**config.mk**
```make
export PLATFORM = ihp-sg13g2
export DESIGN_NAME = interboard_tx_flat
export DESIGN_NICKNAME = d
export VERILOG_FILES = /design/src/rtl/interboard_tx_pkg.sv /design/src/rtl/interboard_tx_if.sv /design/src/rtl/interboard_tx_sync.sv /design/src/rtl/interboard_tx.sv /design/src/flat_wrapper.sv
export SDC_FILE = /design/constraint.sdc
export NUM_CORES = 1
export LEC_CHECK = 0
export ABC_CLOCK_PERIOD_IN_PS = 2500
export BUFFER_PORTS_ARGS = -buffer_cell sg13g2_buf_2
export CORE_MARGIN = 18
export CORE_UTILIZATION = 51
export DETAILED_ROUTE_END_ITERATION = 8
export HOLD_SLACK_MARGIN = 0.03
export PLACE_DENSITY = 0.69
export SLEW_MARGIN = 20
export SYNTH_ARGS = -nofsm -noshare
export SYNTH_HDL_FRONTEND = slang
export SYNTH_SLANG_ARGS = --single-unit
```
**constraint.sdc**
```tcl
create_clock -name clk -period 2.5 [get_ports clk]
set_input_delay 0.25 -clock clk [delete_from_list [all_inputs] [get_ports clk]]
set_output_delay 0.25 -clock clk [all_outputs]
set_load 0.05 [all_outputs]
```
**src/rtl/interboard_tx_pkg.sv**
```systemverilog
// ----------------------------------------------------------------------------
// interboard_tx_pkg
// Shared definitions for the inter-board link transmitter:
//   - TX FSM state encodings (kept as plain 2-bit constants so older
//     Verilog code that compares state values keeps working)
//   - message packing on the 8-bit bus: type in [7:5], number in [4:0]
//   - counter width helper
// ----------------------------------------------------------------------------
package interboard_tx_pkg;

    localparam logic [1:0] IB_TX_IDLE     = 2'd0;
    localparam logic [1:0] IB_TX_REQ      = 2'd1;
    localparam logic [1:0] IB_TX_WAIT_LOW = 2'd2;
    localparam logic [1:0] IB_TX_GAP      = 2'd3;

    // Field order of the packed struct fixes the bus layout:
    // msg_type lands in [7:5], number in [4:0].
    typedef struct packed {
        logic [2:0] msg_type;
        logic [4:0] number;
    } ib_msg_t;

    // Width able to hold values 0..n-1, never narrower than one bit.
    function automatic int cnt_width(input int n);
        return (n <= 2) ? 1 : $clog2(n);
    endfunction

endpackage

```
**src/rtl/interboard_tx_if.sv**
```systemverilog
// ----------------------------------------------------------------------------
// interboard_tx_if
// Bundles the master-FSM message strobe, the peer handshake and the status
// outputs of the link transmitter.
//   master : the transmitter side (consumes ctrl_* and tx_ack, drives the rest)
//   slave  : the environment side (game master FSM + peer board)
// ----------------------------------------------------------------------------
interface interboard_tx_if;
    logic       ctrl_en;
    logic [2:0] ctrl_msg_type;
    logic [4:0] ctrl_number;
    logic       tx_ack;
    logic       tx_request;
    logic [7:0] tx_data;
    logic       inter_ready;
    logic       busy;
    logic       link_err;
    logic       overflow;

    modport master (
        input  ctrl_en, ctrl_msg_type, ctrl_number, tx_ack,
        output tx_request, tx_data, inter_ready, busy, link_err, overflow
    );

    modport slave (
        output ctrl_en, ctrl_msg_type, ctrl_number, tx_ack,
        input  tx_request, tx_data, inter_ready, busy, link_err, overflow
    );
endinterface

```
**src/rtl/interboard_tx_sync.sv**
```systemverilog
// ----------------------------------------------------------------------------
// sync_two_ff
// Two-flop synchronizer for a single asynchronous level.
//   clk : destination clock
//   rst : asynchronous active-low reset, both flops clear to 0
//   d   : asynchronous input
//   q   : synchronized output (two clk cycles of latency)
// ----------------------------------------------------------------------------
module sync_two_ff (
    input  logic clk,
    input  logic rst,
    input  logic d,
    output logic q
);
    logic meta_reg;
    logic sync_reg;

    always_ff @(posedge clk or negedge rst) begin
        if (!rst) begin
            meta_reg <= 1'b0;
            sync_reg <= 1'b0;
        end else begin
            meta_reg <= d;
            sync_reg <= meta_reg;
        end
    end

    assign q = sync_reg;
endmodule

```
**src/rtl/interboard_tx.sv**
```systemverilog
// ----------------------------------------------------------------------------
// interboard_tx
// Master-side link transmitter. Queues message strobes from the game master
// FSM in a 2-entry FIFO and sends each one to the peer board over an 8-bit
// parallel bus with a 4-phase request/acknowledge handshake. A request that
// sees no acknowledge for TIMEOUT_CYC cycles is withdrawn and re-sent after a
// gap, up to MAX_RETRY times; after that the message is dropped and link_err
// is set.
//
// Ports:
//   clk            system clock
//   rst            asynchronous active-low reset
//   interboard_rst synchronous active-high clear, same effect as rst
//   bus.ctrl_en / ctrl_msg_type / ctrl_number   message strobe and payload
//   bus.tx_ack       peer acknowledge (asynchronous)
//   bus.tx_request   handshake request to the peer
//   bus.tx_data      {msg_type, number}
//   bus.inter_ready  one-cycle pulse per delivered message
//   bus.busy         FIFO non-empty or FSM not idle
//   bus.link_err     sticky: a message was dropped after the last retry
//   bus.overflow     sticky: a strobe arrived while the FIFO was full
// ----------------------------------------------------------------------------
module interboard_tx
    import interboard_tx_pkg::*;
#(
    parameter int TIMEOUT_CYC = 100000,
    parameter int MAX_RETRY   = 3,
    parameter int GAP_CYC     = 16
) (
    input  logic            clk,
    input  logic            rst,
    input  logic            interboard_rst,
    interboard_tx_if.master bus
);

    localparam int TW = cnt_width(TIMEOUT_CYC);
    localparam int RW = cnt_width(MAX_RETRY + 1);
    localparam int GW = cnt_width(GAP_CYC);

    localparam logic [TW-1:0] TMO_LAST  = TW'(TIMEOUT_CYC - 1);
    localparam logic [RW-1:0] RETRY_MAX = RW'(MAX_RETRY);
    localparam logic [GW-1:0] GAP_LAST  = GW'(GAP_CYC - 1);

    // ------------------------------------------------------------------
    // Acknowledge synchronizer: every handshake decision uses ack_s only.
    // ------------------------------------------------------------------
    logic ack_s;

    sync_two_ff u_ack_sync (
        .clk (clk),
        .rst (rst),
        .d   (bus.tx_ack),
        .q   (ack_s)
    );

    // ------------------------------------------------------------------
    // State
    // ------------------------------------------------------------------
    ib_msg_t         fifo_mem [2];
    logic            wr_ptr_reg;
    logic            rd_ptr_reg;
    logic [1:0]      count_reg;

    logic [1:0]      state_reg;
    logic [TW-1:0]   tmo_cnt_reg;
    logic [RW-1:0]   retry_cnt_reg;
    logic [GW-1:0]   gap_cnt_reg;
    logic            tx_request_reg;
    logic [7:0]      tx_data_reg;
    logic            inter_ready_reg;
    logic            link_err_reg;
    logic            overflow_reg;

    logic            fifo_full;
    logic            fifo_empty;
    logic            pop;
    logic            push;
    logic            drop;
    logic            tmo_hit;
    logic            gap_done;

    assign fifo_full  = (count_reg == 2'd2);
    assign fifo_empty = (count_reg == 2'd0);

    // A pop happens only from IDLE and never while a stale ack is visible,
    // so the peer always sees a clean low-to-high request.
    assign pop  = (state_reg == IB_TX_IDLE) && !fifo_empty && !ack_s;
    // A full FIFO still accepts a strobe when an entry leaves in the same cycle.
    assign push = bus.ctrl_en && (!fifo_full || pop);
    assign drop = bus.ctrl_en && fifo_full && !pop;

    assign tmo_hit  = (tmo_cnt_reg == TMO_LAST);
    assign gap_done = (gap_cnt_reg == GAP_LAST);

    // FIFO storage: no reset needed, validity is tracked by count_reg.
    always_ff @(posedge clk) begin
        if (push) begin
            fifo_mem[wr_ptr_reg] <= '{msg_type: bus.ctrl_msg_type, number: bus.ctrl_number};
        end
    end

    // ------------------------------------------------------------------
    // FIFO pointers and sticky overflow
    // ------------------------------------------------------------------
    always_ff @(posedge clk or negedge rst) begin
        if (!rst) begin
            wr_ptr_reg   <= 1'b0;
            rd_ptr_reg   <= 1'b0;
            count_reg    <= 2'd0;
            overflow_reg <= 1'b0;
        end else if (interboard_rst) begin
            wr_ptr_reg   <= 1'b0;
            rd_ptr_reg   <= 1'b0;
            count_reg    <= 2'd0;
            overflow_reg <= 1'b0;
        end else begin
            if (push) wr_ptr_reg <= ~wr_ptr_reg;
            if (pop)  rd_ptr_reg <= ~rd_ptr_reg;
            case ({push, pop})
                2'b10:   count_reg <= count_reg + 2'd1;
                2'b01:   count_reg <= count_reg - 2'd1;
                default: count_reg <= count_reg;
            endcase
            if (drop) overflow_reg <= 1'b1;
        end
    end

    // ------------------------------------------------------------------
    // Handshake FSM
    // ------------------------------------------------------------------
    always_ff @(posedge clk or negedge rst) begin
        if (!rst) begin
            state_reg       <= IB_TX_IDLE;
            tmo_cnt_reg     <= '0;
            retry_cnt_reg   <= '0;
            gap_cnt_reg     <= '0;
            tx_request_reg  <= 1'b0;
            tx_data_reg     <= 8'd0;
            inter_ready_reg <= 1'b0;
            link_err_reg    <= 1'b0;
        end else if (interboard_rst) begin
            state_reg       <= IB_TX_IDLE;
            tmo_cnt_reg     <= '0;
            retry_cnt_reg   <= '0;
            gap_cnt_reg     <= '0;
            tx_request_reg  <= 1'b0;
            tx_data_reg     <= 8'd0;
            inter_ready_reg <= 1'b0;
            link_err_reg    <= 1'b0;
        end else begin
            inter_ready_reg <= 1'b0;
            case (state_reg)
                IB_TX_IDLE: begin
                    if (pop) begin
                        tx_data_reg    <= fifo_mem[rd_ptr_reg];
                        tx_request_reg <= 1'b1;
                        tmo_cnt_reg    <= '0;
                        retry_cnt_reg  <= '0;
                        state_reg      <= IB_TX_REQ;
                    end
                end

                IB_TX_REQ: begin
                    // Ack is tested first so it wins on the timeout cycle.
                    if (ack_s) begin
                        tx_request_reg <= 1'b0;
                        state_reg      <= IB_TX_WAIT_LOW;
                    end else if (tmo_hit) begin
                        tx_request_reg <= 1'b0;
                        if (retry_cnt_reg < RETRY_MAX) begin
                            retry_cnt_reg <= retry_cnt_reg + 1'b1;
                            gap_cnt_reg   <= '0;
                            state_reg     <= IB_TX_GAP;
                        end else begin
                            link_err_reg <= 1'b1;
                            state_reg    <= IB_TX_IDLE;
                        end
                    end else begin
                        // Stops at TMO_LAST, so the counter cannot wrap.
                        tmo_cnt_reg <= tmo_cnt_reg + 1'b1;
                    end
                end

                IB_TX_WAIT_LOW: begin
                    if (!ack_s) begin
                        inter_ready_reg <= 1'b1;
                        state_reg       <= IB_TX_IDLE;
                    end
                end

                IB_TX_GAP: begin
                    // Re-raise only after the full gap and with the peer's ack low.
                    if (gap_done && !ack_s) begin
                        tx_request_reg <= 1'b1;
                        tmo_cnt_reg    <= '0;
                        state_reg      <= IB_TX_REQ;
                    end else if (!gap_done) begin
                        gap_cnt_reg <= gap_cnt_reg + 1'b1;
                    end
                end

                default: state_reg <= IB_TX_IDLE;
            endcase
        end
    end

    // ------------------------------------------------------------------
    // Outputs
    // ------------------------------------------------------------------
    assign bus.tx_request  = tx_request_reg;
    assign bus.tx_data     = tx_data_reg;
    assign bus.inter_ready = inter_ready_reg;
    assign bus.link_err    = link_err_reg;
    assign bus.overflow    = overflow_reg;
    assign bus.busy        = !fifo_empty || (state_reg != IB_TX_IDLE);

endmodule

```
**src/flat_wrapper.sv**
```systemverilog
// flat-port wrapper written by rule: the top's interface ports become plain ports
module interboard_tx_flat import interboard_tx_pkg::*;
#(
    parameter int TIMEOUT_CYC = 100000,
    parameter int MAX_RETRY   = 3,
    parameter int GAP_CYC     = 16
)
  (clk, rst, interboard_rst, bus_ctrl_en, bus_ctrl_msg_type, bus_ctrl_number, bus_tx_ack, bus_tx_request, bus_tx_data, bus_inter_ready, bus_busy, bus_link_err, bus_overflow);
  interboard_tx_if bus_i ();
  input  logic clk;
  input  logic rst;
  input  logic interboard_rst;
  input wire logic [$bits(bus_i.ctrl_en)-1:0] bus_ctrl_en;
  input wire logic [$bits(bus_i.ctrl_msg_type)-1:0] bus_ctrl_msg_type;
  input wire logic [$bits(bus_i.ctrl_number)-1:0] bus_ctrl_number;
  input wire logic [$bits(bus_i.tx_ack)-1:0] bus_tx_ack;
  output wire logic [$bits(bus_i.tx_request)-1:0] bus_tx_request;
  output wire logic [$bits(bus_i.tx_data)-1:0] bus_tx_data;
  output wire logic [$bits(bus_i.inter_ready)-1:0] bus_inter_ready;
  output wire logic [$bits(bus_i.busy)-1:0] bus_busy;
  output wire logic [$bits(bus_i.link_err)-1:0] bus_link_err;
  output wire logic [$bits(bus_i.overflow)-1:0] bus_overflow;
  assign bus_i.ctrl_en = bus_ctrl_en;
  assign bus_i.ctrl_msg_type = bus_ctrl_msg_type;
  assign bus_i.ctrl_number = bus_ctrl_number;
  assign bus_i.tx_ack = bus_tx_ack;
  assign bus_tx_request = bus_i.tx_request;
  assign bus_tx_data = bus_i.tx_data;
  assign bus_inter_ready = bus_i.inter_ready;
  assign bus_busy = bus_i.busy;
  assign bus_link_err = bus_i.link_err;
  assign bus_overflow = bus_i.overflow;
  interboard_tx #(.TIMEOUT_CYC(TIMEOUT_CYC), .MAX_RETRY(MAX_RETRY), .GAP_CYC(GAP_CYC)) u_core (.clk(clk), .rst(rst), .interboard_rst(interboard_rst), .bus(bus_i));
endmodule
```
### After elaboration in Yosys (flattened, before gate mapping)

Memory sizes are Yosys's and may differ from the RTL's.
Cells that the tools add are included.
Widths: inputs -> output; s select.

* $add $sub $neg: 5
* magnitude comparators: 1
* eq/ne operators: 20
* mux-type cells: 54
* bitwise gates (word level): 2
* reductions and logical operators: 32

Operators by type and width (count)
* $mux 17: 5
* $pmux 17 s3: 1
* $mux 2: 13
* $mux 4: 6
* $mux 8: 3
* $mux 1: 21
* $add 17x1->17 const B: 1
* $eq 17x17->1 const B: 1
* $ne 3x3->1 const B: 5
* $reduce_bool 2->1: 7
* $ne 3x2->1 const B: 4
* $reduce_and 4->1: 3
* $reduce_and 5->1: 2
* $reduce_bool 3->1: 3
* $eq 2x2->1 const B: 4
* $pmux 2 s2: 2
* $pmux 2 s4: 1
* $pmux 4 s2: 1
* $logic_and 1x1->1: 6
* $reduce_and 6->1: 1
* $add 2x1->2 const B: 2
* $add 4x1->4 const B: 1
* $eq 2x1->1 const B: 2
* $eq 4x4->1 const B: 1
* 11 further kinds: 18

* register bits: 43
* bits in writable memories: 16
* input bits: 13
* word-level logic and storage cells: 129
* memories: 1

Memory list
* u_core.fifo_mem: words 2, width 8, rd ports 1, clocked after Yosys merged registers in 0, wr ports 1, RTL line interboard_tx.sv:59 `ib_msg_t fifo_mem [2];`

### Longest topological paths before layout

Gate-level depths: netlist of the first run.

* depth in word-level cells: 9
* depth in mapped cells: 8
* depth with buffers taken out: 5

### Hierarchy

Synthesis of the first run repeated with hierarchy kept, for this count alone.

* cell total of the unflattened synthesis: 347
* area, all modules: 5760.6 um^2

By module, submodules not included
* interboard_tx: times used 1, cells each 345, area an instance 5662.6 um^2, sequential area each 2792.4 um^2
* sync_two_ff: times used 1, cells each 2, area an instance 98.0 um^2, sequential area each 98.0 um^2

### Worst setup path before layout of the first run

OpenSTA, ideal clock, no wires.

* path kind: flip-flop to flip-flop
* start: register u_core.count_reg[0]
* end: memory u_core.fifo_mem[0][0] in the netlist's numbering
* setup time: 0.122 ns
* data arrival time: 1.029 ns
* path slack: 1.349 ns
* cell stages (with the launch flop): 6
* clock period less this slack: 1.151 ns
* path through: dfrbpq_1 nor2_2 nor4_2 o21ai_1 nor2_2 mux2_1

* longest elaborated chain between the ends: 8

RTL lines
* from (decl): RTL line interboard_tx.sv:62 `logic [1:0] count_reg;`
* from (signal assigned): RTL line interboard_tx.sv:120 `2'b10: count_reg <= count_reg + 2'd1;`
* from (signal assigned): RTL line interboard_tx.sv:121 `2'b01: count_reg <= count_reg - 2'd1;`
* from (signal assigned): RTL line interboard_tx.sv:122 `default: count_reg <= count_reg;`
* $logic_not 2->1: RTL line interboard_tx.sv:83 `assign fifo_empty = (count_reg == 2'd0);`
* $logic_not 1->1: RTL line interboard_tx.sv:87 `assign pop = (state_reg == IB_TX_IDLE) && !fifo_empty && !ack_s;`
* $logic_and 1x1->1 (2 in a row): RTL line interboard_tx.sv:87
* $logic_or 1x1->1 *: RTL line interboard_tx.sv:89 `assign push = bus.ctrl_en && (!fifo_full || pop);`
* $logic_and 1x1->1 *: RTL line interboard_tx.sv:89
* $mux 1 *: RTL line interboard_tx.sv:97 `if (push) begin`
* $mux 1 (not written as such) *: RTL line interboard_tx.sv:98 `fifo_mem[wr_ptr_reg] <= '{msg_type: bus.ctrl_msg_type, number: bus.ctrl_number};`
* to (decl): RTL line interboard_tx.sv:59

Every way passes the cells marked *; elsewhere a longest branch is shown, timed or not.

### Worst setup path after layout of the first run

* start: register u_core.gap_cnt_reg[1]
* end: register u_core.tmo_cnt_reg[15]

* longest elaborated chain between the ends: 4

RTL lines
* from (decl): RTL line interboard_tx.sv:67 `logic [GW-1:0] gap_cnt_reg;`
* from (signal assigned): RTL line interboard_tx.sv:198 `gap_cnt_reg <= gap_cnt_reg + 1'b1;`
* $eq 4x4->1: RTL line interboard_tx.sv:93 `assign gap_done = (gap_cnt_reg == GAP_LAST);`
* $logic_and 1x1->1: RTL line interboard_tx.sv:193 `if (gap_done && !ack_s) begin`
* $ne 3x2->1 (no source line)
* $reduce_and 5->1 (no source line)
* to (signal assigned): RTL line interboard_tx.sv:180 `tmo_cnt_reg <= tmo_cnt_reg + 1'b1;`
* to (decl): RTL line interboard_tx.sv:65 `logic [TW-1:0] tmo_cnt_reg;`

No other way between the ends.
A chain may end at the register's enable or synchronous reset.

==> qor.txt, run 1 <==
Final #Nets - 392
N_taps - 0
Seq/Total Area, Yosys - 52.6%
Max incr delay on CP - 0.27 ns
Max reg flops - 17
Dpl hpwl - 6470 µm
CP arrival - 1.74 ns
Later-pin clock latency in the skew report - 0.33 ns
Outcome - finished, violations left
Io pins - 26
Pins over their fanout limit - 1
Commonest cells after routing, fill and taps aside - 59 x dfrbpq_1, 36 x nor2_1, 34 x a21oi_1
Critical Path Fanout Max - 8
Max cap viols - 0
Max_slew headroom - 81.1%
H-tree levels - 4
Leak - 300 nW
Failing checks - fanout limit
Antenna-violating nets left - 0
Postcts setup bufs - 0
Worst Clk Skew - 0.00530 ns
Vias in the first global route - 2393
Total gr overflow - 0
Pwr/cell area - 424 nW/µm²
FP Rows - 27
Number of synthesized register bits - 59
Setup TNS - 0 ns
Initial Util - 52.1%
Area Growth Syn to Fin - 13.0%
Share of post-route cells with drive strength above 1 - 13.4%
Worst vdd ir - 4.48 mV
Syn Area/Cell - 17.3 µm²
CTS max path bufs - 2
Gpl congestion - 0.453
Pin count of the biggest net entering global routing - 17
Setup violators final - 0
Hold WS - 0.115 ns
Final wirelength - 8610 µm
Cts bufs inserted - 17
Period minus WS final - 1.54 ns
# port buffers - 25
Unrepaired setup endpoints after global routing - no
Post-synth cell types - 33
Global-route wire length before repair - 14500 µm
CP startpoint kind - flop
Slowest CP cell - a22oi_1
CTS tree - done
Setup WS pre-CTS - 0.987 ns
Period utilization - 61.5%
Diode count - 0
Die width - 140 µm
Power, Total - 2.63 mW
Wire per inst - 22.5 µm
Hold Crit Class - in2reg
Worst Path Required - 2.70 ns
DRT iter0 DRCs - 141
Critical Setup Path Class - reg2reg
Cells after Synth - 318
Setup crit end kind - flop
Peak Freq - 0.650 GHz
Initial antenna violation count - 0
Die area - 19500 µm²
Synthesized cell area - 5490 µm²
Clock-pin slew on the worst setup and hold paths - 0.03 ns
Family with the most delay on the worst path - compound AO/OA/AOI/OAI gates
Vias per cell - 6.04
Commonest non-fill, non-tap cell in the layout - dfrbpq_1
GRT Resource Usage Total - 6.62%
Die Height - 140 µm
Worst path bufs/invs - 1
Core area - 10500 µm²
Worst-path cell chain - nand4_1 > a21o_1 > a22oi_1 > buf_1 > nand3_1 > a21oi_1
Router iterations before antenna repair - 4
Worst Tran Pin Value - 0.474 ns
Fin. max-slew vios - 0
Synthesis Warnings - 1
# clock sinks - 59
Final hold violations - 0
Core Util, Final - 58.9%
Clk root buf - buf_4
Drt drc - 0
Final setup margin - 0.961 ns
Via count - 2309
-- report_power, final --
part | switching (mW) | internal (mW)
logic | 0.194 | 0.156
registers | 0.0552 | 1.47
clock network | 0.267 | 0.487
total | 0.516 | 2.11
-- logic make-up (layout without fill, tap and decap cells) --
group	Yosys count	in the layout	synth area share [%]
compound gates	64	64	11.9
mux	17	17	5.62
other cells	1	16	0.132
simple gates	139	139	23.3
flops	59	59	52.6
xor+xnor	5	5	1.32
buf+inv	33	82	5.16
-- metrics by stage --
step | cells | area, µm²
after floorplan | 333 | 5600
after global placement | 359 | 5770
after detailed placement | 359 | 5770
after CTS | 382 | 6200
after global routing | 382 | 6200
final | 382 | 6200
-- per-layer routing --
layer | track usage, % | wire length [µm]
Metal2 | 17.4 | 4870
Metal3 | 9.87 | 3530
Metal4 | 0.169 | 211
Metal5 | 0 | 0
-- worst paths after layout --
check | slack, ns | start | endpoint | cells after the start
setup / recovery | 0.96 | u_core.gap_cnt_reg[1]$_DFFE_PN0P_ | u_core.tmo_cnt_reg[15]$_DFFE_PN0P_ | 6
hold / removal | 0.12 | bus_ctrl_msg_type[0] | u_core.fifo_mem[0][5]$_DFFE_PP_ | 2
setup reg to reg | 0.96 | u_core.gap_cnt_reg[1]$_DFFE_PN0P_ | u_core.tmo_cnt_reg[15]$_DFFE_PN0P_ | 6
hold reg to reg | 0.19 | u_core.u_ack_sync.meta_reg$_DFF_PN0_ | u_core.u_ack_sync.q$_DFF_PN0_ | 0
max in group asynchronous | 1.82 | rst | u_core.count_reg[1]$_DFFE_PN0P_ | 3
min in group asynchronous | 0.16 | rst | u_core.retry_cnt_reg[0]$_DFFE_PN0P_ | 1
-- cell type report --
cell class                      count  area, µm²
Clock buffer                       17        392
Clock inverter                      5       27.2
Fill cell                         575       4330
Inverter                           14       78.0
Multi-Input combinational cell    225       2310
Sequential cell                    59       2890
Tie cell                           16        116
Timing Repair Buffer               46        388
-- Yosys cell counts --
library cell  instances  area (µm²)
dfrbpq_1             59        2890
nor2_1               36         261
a21oi_1              34         308
nand3_1              18         163
mux2_1               17         308
a21o_1               16         203
nand2_1              14         102
inv_1                13        70.8
nor2b_1              13         118
o21ai_1              11        99.8
nand2b_1              9        81.6
nand4_1               9        98.0
nor3_1                9        81.6
and2_1                8        72.6
buf_2                 8        72.6
buf_1                 5        36.3
buf_4                 5        72.6
nor4_1                5        54.4
xnor2_1               5        72.6
and4_1                3        43.5
or2_1                 3        27.2
a221oi_1              2        29.0
and3_1                2        25.4
and4_2                2        32.7
nor2_2                2        21.8
nor4_2                2        43.5
or3_1                 2        25.4
a22oi_1               1        10.8
buf_8                 1        23.6
inv_2                 1        7.26
or2_2                 1        10.9
or3_2                 1        14.5
tiehi                 1        7.26
-- what timing repair did --
action,4_1_cts,5_1_grt
hold buffers,1,0
gates resized for setup,0,0
endpoints found under the hold margin,1,0
No activity file was read; power rests on OpenSTA's default activity.
==> run 2: changes to the inputs <==
--- a/config.mk
+++ b/config.mk
@@ -5,7 +5,7 @@
 export SDC_FILE = /design/constraint.sdc
 export NUM_CORES = 1
 export LEC_CHECK = 0
-export ABC_CLOCK_PERIOD_IN_PS = 2500
+export ABC_CLOCK_PERIOD_IN_PS = 1600
 export BUFFER_PORTS_ARGS = -buffer_cell sg13g2_buf_2
 export CORE_MARGIN = 18
 export CORE_UTILIZATION = 51
==> constraint.sdc (replaced) <==
create_clock -name clk -period 1.6 [get_ports clk]
set_input_delay 0.16 -clock clk [delete_from_list [all_inputs] [get_ports clk]]
set_output_delay 0.16 -clock clk [all_outputs]
set_load 0.05 [all_outputs]
==> run 2 against run 1 <==
Effect of this change: the run still ends with fanout limit unresolved; hold slack got worse by 0.046 ns; sequential power increased by 57%; non-clock buffer count increased by 16; power increased by 57%; register-to-register slack got worse by 0.68 ns; fmax increased by 17%; via count increased by 3.2%; utilization increased by 1.9 points; sequential cell count unchanged; clock skew decreased by 0.0024 ns.
==> qor.txt, run 2 (synthesis results as in run 1) <==
Outcome - finished, violations left
Failing checks - fanout limit
Diode count - 0 (unchanged)
CTS tree - done
Share of post-route cells with drive strength above 1 - 13.3% (-0.034 points)
Max cap viols - 0 (unchanged)
Max reg flops - 17 (unchanged)
Clock-pin slew on the worst setup and hold paths - 0.03 ns (about the same)
GRT Resource Usage Total - 6.79% (+0.18 points)
# port buffers - 25 (unchanged)
Peak Freq - 0.759 GHz (+17%)
Final #Nets - 408 (+4.1%)
# clock sinks - 59 (unchanged)
Post-CTS Resized - 0 (unchanged)
DRT iter0 DRCs - 119 (-16%)
Initial antenna violation count - 0 (unchanged)
CP startpoint kind - flop
CTS max path bufs - 2 (unchanged)
Later-pin clock latency in the skew report - 0.33 ns (about the same)
FP Rows - 27 (unchanged)
Core Util, Final - 60.8% (+1.9 points)
Commonest cells after routing, fill and taps aside - 59 x dfrbpq_1, 36 x nor2_1, 34 x a21oi_1
Global-route wire length before repair - 14900 µm (+3.2%)
Unrepaired setup endpoints after global routing - no
Total gr overflow - 0 (unchanged)
Commonest non-fill, non-tap cell in the layout - dfrbpq_1
Dpl hpwl - 6430 µm (-0.49%)
Filler Cell Count - 535 (-7.0%)
Hold Crit Class - in2async
Final wirelength - 8830 µm (+2.6%)
Die width - 140 µm (unchanged)
Worst Clk Skew - 0.00287 ns (-0.00243 ns)
Hold WS - 0.0694 ns (-0.0460 ns)
Router iterations before antenna repair - 4 (unchanged)
Metal4 Routed Length - 90 µm (-57%)
Wire per inst - 22.2 µm (-1.5%)
Antenna-violating nets left - 0 (unchanged)
Die Height - 140 µm (unchanged)
Critical Path Fanout Max - 7 (-1)
Core area - 10500 µm² (unchanged)
Worst Tran Pin Value - 0.315 ns (-0.158 ns)
Final hold violations - 0 (unchanged)
Leak - 297 nW (-0.88%)
H-tree levels - 4 (unchanged)
Setup violators final - 0 (unchanged)
Clk root buf - buf_4
Metal3 wire length - 3800 µm (+7.6%)
Period utilization - 82.4% (+21 points)
Period minus WS final - 1.32 ns (-0.220 ns)
CP arrival - 1.52 ns (-0.22 ns)
Pwr/cell area - 646 nW/µm² (+52%)
Vias per cell - 5.99 (-0.90%)
Cts bufs inserted - 17 (unchanged)
Worst vdd ir - 4.90 mV (+9.5%)
Pins over their fanout limit - 1 (unchanged)
Max_slew headroom - 87.4% (+6.3 points)
Critical Setup Path Class - reg2reg
Initial Util - 52.1% (unchanged)
N_taps - 0 (unchanged)
Die area - 19500 µm² (unchanged)
DRT Metal2 WL - 4950 µm (+1.6%)
Worst Path Required - 1.81 ns (-0.89 ns)
Pin count of the biggest net entering global routing - 17 (unchanged)
Via count - 2384 (+3.2%)
Vias in the first global route - 2493 (+4.2%)
Setup crit end kind - flop
Fin. max-slew vios - 0 (unchanged)
Io pins - 26 (unchanged)
Setup TNS - 0 ns (unchanged)
Drt drc - 0 (unchanged)
DR top layer - Metal4
Area Growth Syn to Fin - 16.6%
Gpl congestion - 0.453 (about the same)
## run 2: final cells by class
class                           instances  area [µm²]  share of cell area, %
Clock buffer                           17         392                   6.12
Clock inverter                          5        27.2                  0.425
Tie cell                               16         116                   1.81
Inverter                               14        78.0                   1.22
Sequential cell                        59        2890                   45.1
Timing Repair Buffer                   62         590                   9.21
Multi-Input combinational cell        225        2310                   36.1
## run 2: power by group
| group | total [mW] | switching, mW | internal [mW] |
|---|---|---|---|
| Combinational | 0.564 | 0.306 | 0.259 |
| Sequential | 2.38 | 0.0842 | 2.30 |
| Clock | 1.19 | 0.428 | 0.761 |
| Total | 4.13 | 0.818 | 3.32 |
## run 2: worst paths after layout
path                                                        endpoint                            startpoint  depth (start not counted)  slack (ns)
worst max-delay path              u_core.tmo_cnt_reg[15]$_DFFE_PN0P_     u_core.tmo_cnt_reg[1]$_DFFE_PN0P_                          6        0.28
worst min-delay path              u_core.tmo_cnt_reg[14]$_DFFE_PN0P_                                   rst                          1        0.07
worst max register to register    u_core.tmo_cnt_reg[15]$_DFFE_PN0P_     u_core.tmo_cnt_reg[1]$_DFFE_PN0P_                          6        0.28
worst min register to register         u_core.u_ack_sync.q$_DFF_PN0_  u_core.u_ack_sync.meta_reg$_DFF_PN0_                          0        0.20
max in group asynchronous       u_core.u_ack_sync.meta_reg$_DFF_PN0_                                   rst                          3        1.06
min in group clk                   u_core.bus.tx_request$_DFFE_PN0P_                        interboard_rst                          3        0.10
## run 2: per-stage QoR
stage,worst slack [ns],instance area (µm²),std cells,total power [mW]
6_report,0.282,6400,398,4.13
5_1_grt,0.177,6400,398,4.31
2_1_floorplan,0.449,5600,333,2.81
3_5_place_dp,0.295,5820,366,2.95
3_3_place_gp,0.311,5820,366,2.94
4_1_cts,0.279,6390,397,4.16
## run 2: repair_timing
| item | CTS | global route |
|---|---|---|
| hold endpoints to repair | 17 | 1 |
| hold buffers | 9 | 1 |
| setup buffers | 0 | 0 |
## run 2: metal layers
layer | vias up | global-route usage (%)
Metal1 | 1291 | -
Metal2 | 1064 | 17.3
Metal3 | 29 | 10.7
Metal4 | 0 | 0
Metal5 | - | 0
## run 2: worst max-delay path, stage by stage, from the launching register on
cell      delay, ns
dfrbpq_1       0.22
and4_1         0.26
nand4_1        0.18
buf_1          0.17
nor3_1         0.16
nand3_1        0.12
a21oi_1        0.08
==> run 3: changes to the inputs <==
--- a/config.mk
+++ b/config.mk
@@ -5,13 +5,13 @@
 export SDC_FILE = /design/constraint.sdc
 export NUM_CORES = 1
 export LEC_CHECK = 0
-export ABC_CLOCK_PERIOD_IN_PS = 1600
+export ABC_CLOCK_PERIOD_IN_PS = 1200
 export BUFFER_PORTS_ARGS = -buffer_cell sg13g2_buf_2
 export CORE_MARGIN = 18
 export CORE_UTILIZATION = 51
 export DETAILED_ROUTE_END_ITERATION = 8
 export HOLD_SLACK_MARGIN = 0.03
-export PLACE_DENSITY = 0.69
+export PLACE_DENSITY = 0.72
 export SLEW_MARGIN = 20
 export SYNTH_ARGS = -nofsm -noshare
 export SYNTH_HDL_FRONTEND = slang
==> constraint.sdc (replaced) <==
create_clock -name clk -period 1.2 [get_ports clk]
set_input_delay 0.12 -clock clk [delete_from_list [all_inputs] [get_ports clk]]
set_output_delay 0.12 -clock clk [all_outputs]
set_load 0.05 [all_outputs]
==> run 3 against run 2 <==
Effect of this change: the run still ends with fanout limit unresolved; combinational power rose by 51%; final cell count rose by 9.5%; sequential cell count did not move; clock power rose by 33%; critical endpoint is now u_core.tmo_cnt_reg[16]$_DFFE_PN0P_; highest routed layer unchanged.
==> qor.txt, run 3 (synthesis results as in run 1) <==
Outcome - finished, violations left
Failing checks - fanout limit
Io pins - 26 (unchanged)
Crit. Startpoint - u_core.gap_cnt_reg[3]$_DFFE_PN0P_
Commonest non-fill, non-tap cell in the layout - dfrbpq_1
Share of post-route cells with drive strength above 1 - 20.2% (+6.9 points)
Period utilization - 97.8% (+15 points)
Drt drc - 0 (unchanged)
Peak Freq - 0.852 GHz (+12%)
Max reg flops - 17 (unchanged)
Cells after DPL - 391 (+6.8%)
Global-route wire length before repair - 15400 µm (+3.2%)
Clock-pin slew on the worst setup and hold paths - 0.03 ns (about the same)
Final hold violations - 0 (unchanged)
Hold Crit Class - reg2reg
Diode count - 0 (unchanged)
Worst Clk Skew - 0.00643 ns (+0.00356 ns)
Die width - 140 µm (unchanged)
Critical Path Fanout Max - 8 (+1)
Leak - 275 nW (-7.3%)
Fin. max-slew vios - 0 (unchanged)
Max cap viols - 0 (unchanged)
Worst vdd ir - 6.46 mV (+32%)
Initial Util - 52.1% (unchanged)
Max_slew headroom - 90.0% (+2.6 points)
Die area - 19500 µm² (unchanged)
FP Rows - 27 (unchanged)
CP arrival - 1.38 ns (-0.14 ns)
Critical Setup Path Class - reg2reg
Initial antenna violation count - 0 (unchanged)
H-tree levels - 4 (unchanged)
Reg2reg start - u_core.gap_cnt_reg[3]$_DFFE_PN0P_
Filler Cell Count - 510 (-4.7%)
Gpl congestion - 0.474 (+4.6%)
Dpl hpwl - 6910 µm (+7.4%)
Final setup margin - 0.0265 ns (-0.255 ns)
Power, Total - 5.61 mW (+36%)
Setup crit end kind - flop
CP startpoint kind - flop
Wire per inst - 21.9 µm (-1.2%)
Area Growth Syn to Fin - 25.0%
Setup WS pre-CTS - -0.0270 ns (-0.322 ns)
Via count - 2554 (+7.1%)
N_taps - 0 (unchanged)
Reg area - 2900 µm² (+0.50%)
# clock sinks - 59 (unchanged)
Final #Nets - 446 (+9.3%)
Final wirelength - 9560 µm (+8.2%)
Period minus WS final - 1.17 ns (-0.145 ns)
# port buffers - 25 (unchanged)
Router iterations before antenna repair - 4 (unchanged)
Pins over their fanout limit - 1 (unchanged)
Core Util, Final - 65.2% (+4.4 points)
Later-pin clock latency in the skew report - 0.33 ns (about the same)
Commonest cells after routing, fill and taps aside - 51 x dfrbpq_1, 45 x buf_1, 37 x buf_2
Pin count of the biggest net entering global routing - 17 (unchanged)
Setup TNS - 0 ns (unchanged)
Clk root buf - buf_4
DRT iter0 DRCs - 100 (-16%)
CTS tree - done
Worst Tran Pin Value - 0.251 ns (-0.0645 ns)
Vias per cell - 5.86 (-2.2%)
CTS max path bufs - 2 (unchanged)
Antenna-violating nets left - 0 (unchanged)
Multi-input logic area - 2370 µm² (+2.7%)
Total gr overflow - 0 (unchanged)
Worst Path Required - 1.40 ns (-0.41 ns)
Vias in the first global route - 2622 (+5.2%)
GRT Resource Usage Total - 7.06% (+0.27 points)
Core area - 10500 µm² (unchanged)
Unrepaired setup endpoints after global routing - yes
Hold_sp - u_core.u_ack_sync.meta_reg$_DFF_PN0_
Die Height - 140 µm (unchanged)
R2R setup slack - 0.03 ns (-0.26 ns)
Pwr/cell area - 817 nW/µm² (+27%)
Setup violators final - 0 (unchanged)
Non-filler instance count after layout - 436 (+9.5%)
Cts bufs inserted - 17 (unchanged)
## run 3: path summary, 6_finish.rpt
path / to / cells past startpoint
setup / recovery: u_core.tmo_cnt_reg[16]$_DFFE_PN0P_ / 6
hold / removal: u_core.u_ack_sync.q$_DFF_PN0_ / 0
setup reg to reg: u_core.tmo_cnt_reg[16]$_DFFE_PN0P_ / 6
hold reg to reg: u_core.u_ack_sync.q$_DFF_PN0_ / 0
max in group asynchronous: u_core.bus.tx_data[4]$_DFFE_PN0P_ / 4
min in group asynchronous: u_core.gap_cnt_reg[3]$_DFFE_PN0P_ / 2
## run 3: power breakdown
| part | switching [mW] | internal (mW) |
|---|---|---|
| Sequential | 0.112 | 3.07 |
| Combinational | 0.443 | 0.408 |
| Clock | 0.567 | 1.01 |
## run 3: metal layers
layer | wire length (µm) | vias up | global-route usage, %
Metal1 | - | 1369 | -
Metal2 | 5280 | 1137 | 17.9
Metal3 | 4090 | 48 | 11.2
Metal4 | 192 | 0 | 0
Metal5 | 0 | - | 0
## run 3: layout make-up
| class | count | share of cell area, % |
|---|---|---|
| Timing Repair Buffer | 100 | 14.2 |
| Tie cell | 16 | 1.69 |
| Inverter | 14 | 1.14 |
| Multi-Input combinational cell | 225 | 34.6 |
| Clock buffer | 17 | 5.71 |
| Sequential cell | 59 | 42.3 |
| Clock inverter | 5 | 0.397 |
## run 3: worst max-delay path, stage by stage, from the launching register on
cell and delay (ns):
dfrbpq_1 0.19, nand4_1 0.17, a21o_1 0.18, a22oi_1 0.15, buf_2 0.16, nand3_1 0.09
a21oi_1 0.10
## run 3: repair_timing
action | in CTS | in global routing
hold buffers | 12 | 0
gates cloned | 0 | 0
gates resized for setup | 4 | 24
setup endpoints to repair | 7 | 44
hold endpoints to repair | 22 | 0
setup buffers | 0 | 11
pin swaps | 2 | 17
## run 3: per-stage QoR
| stage | instance area (µm²) | hold WS (ns) |
|---|---|---|
| after floorplan | 5600 | 0.152 |
| after global placement | 6050 | 0.185 |
| after detailed placement | 6050 | 0.185 |
| after CTS | 6680 | 0.196 |
| after global routing | 6860 | 0.209 |
| final | 6860 | 0.195 |
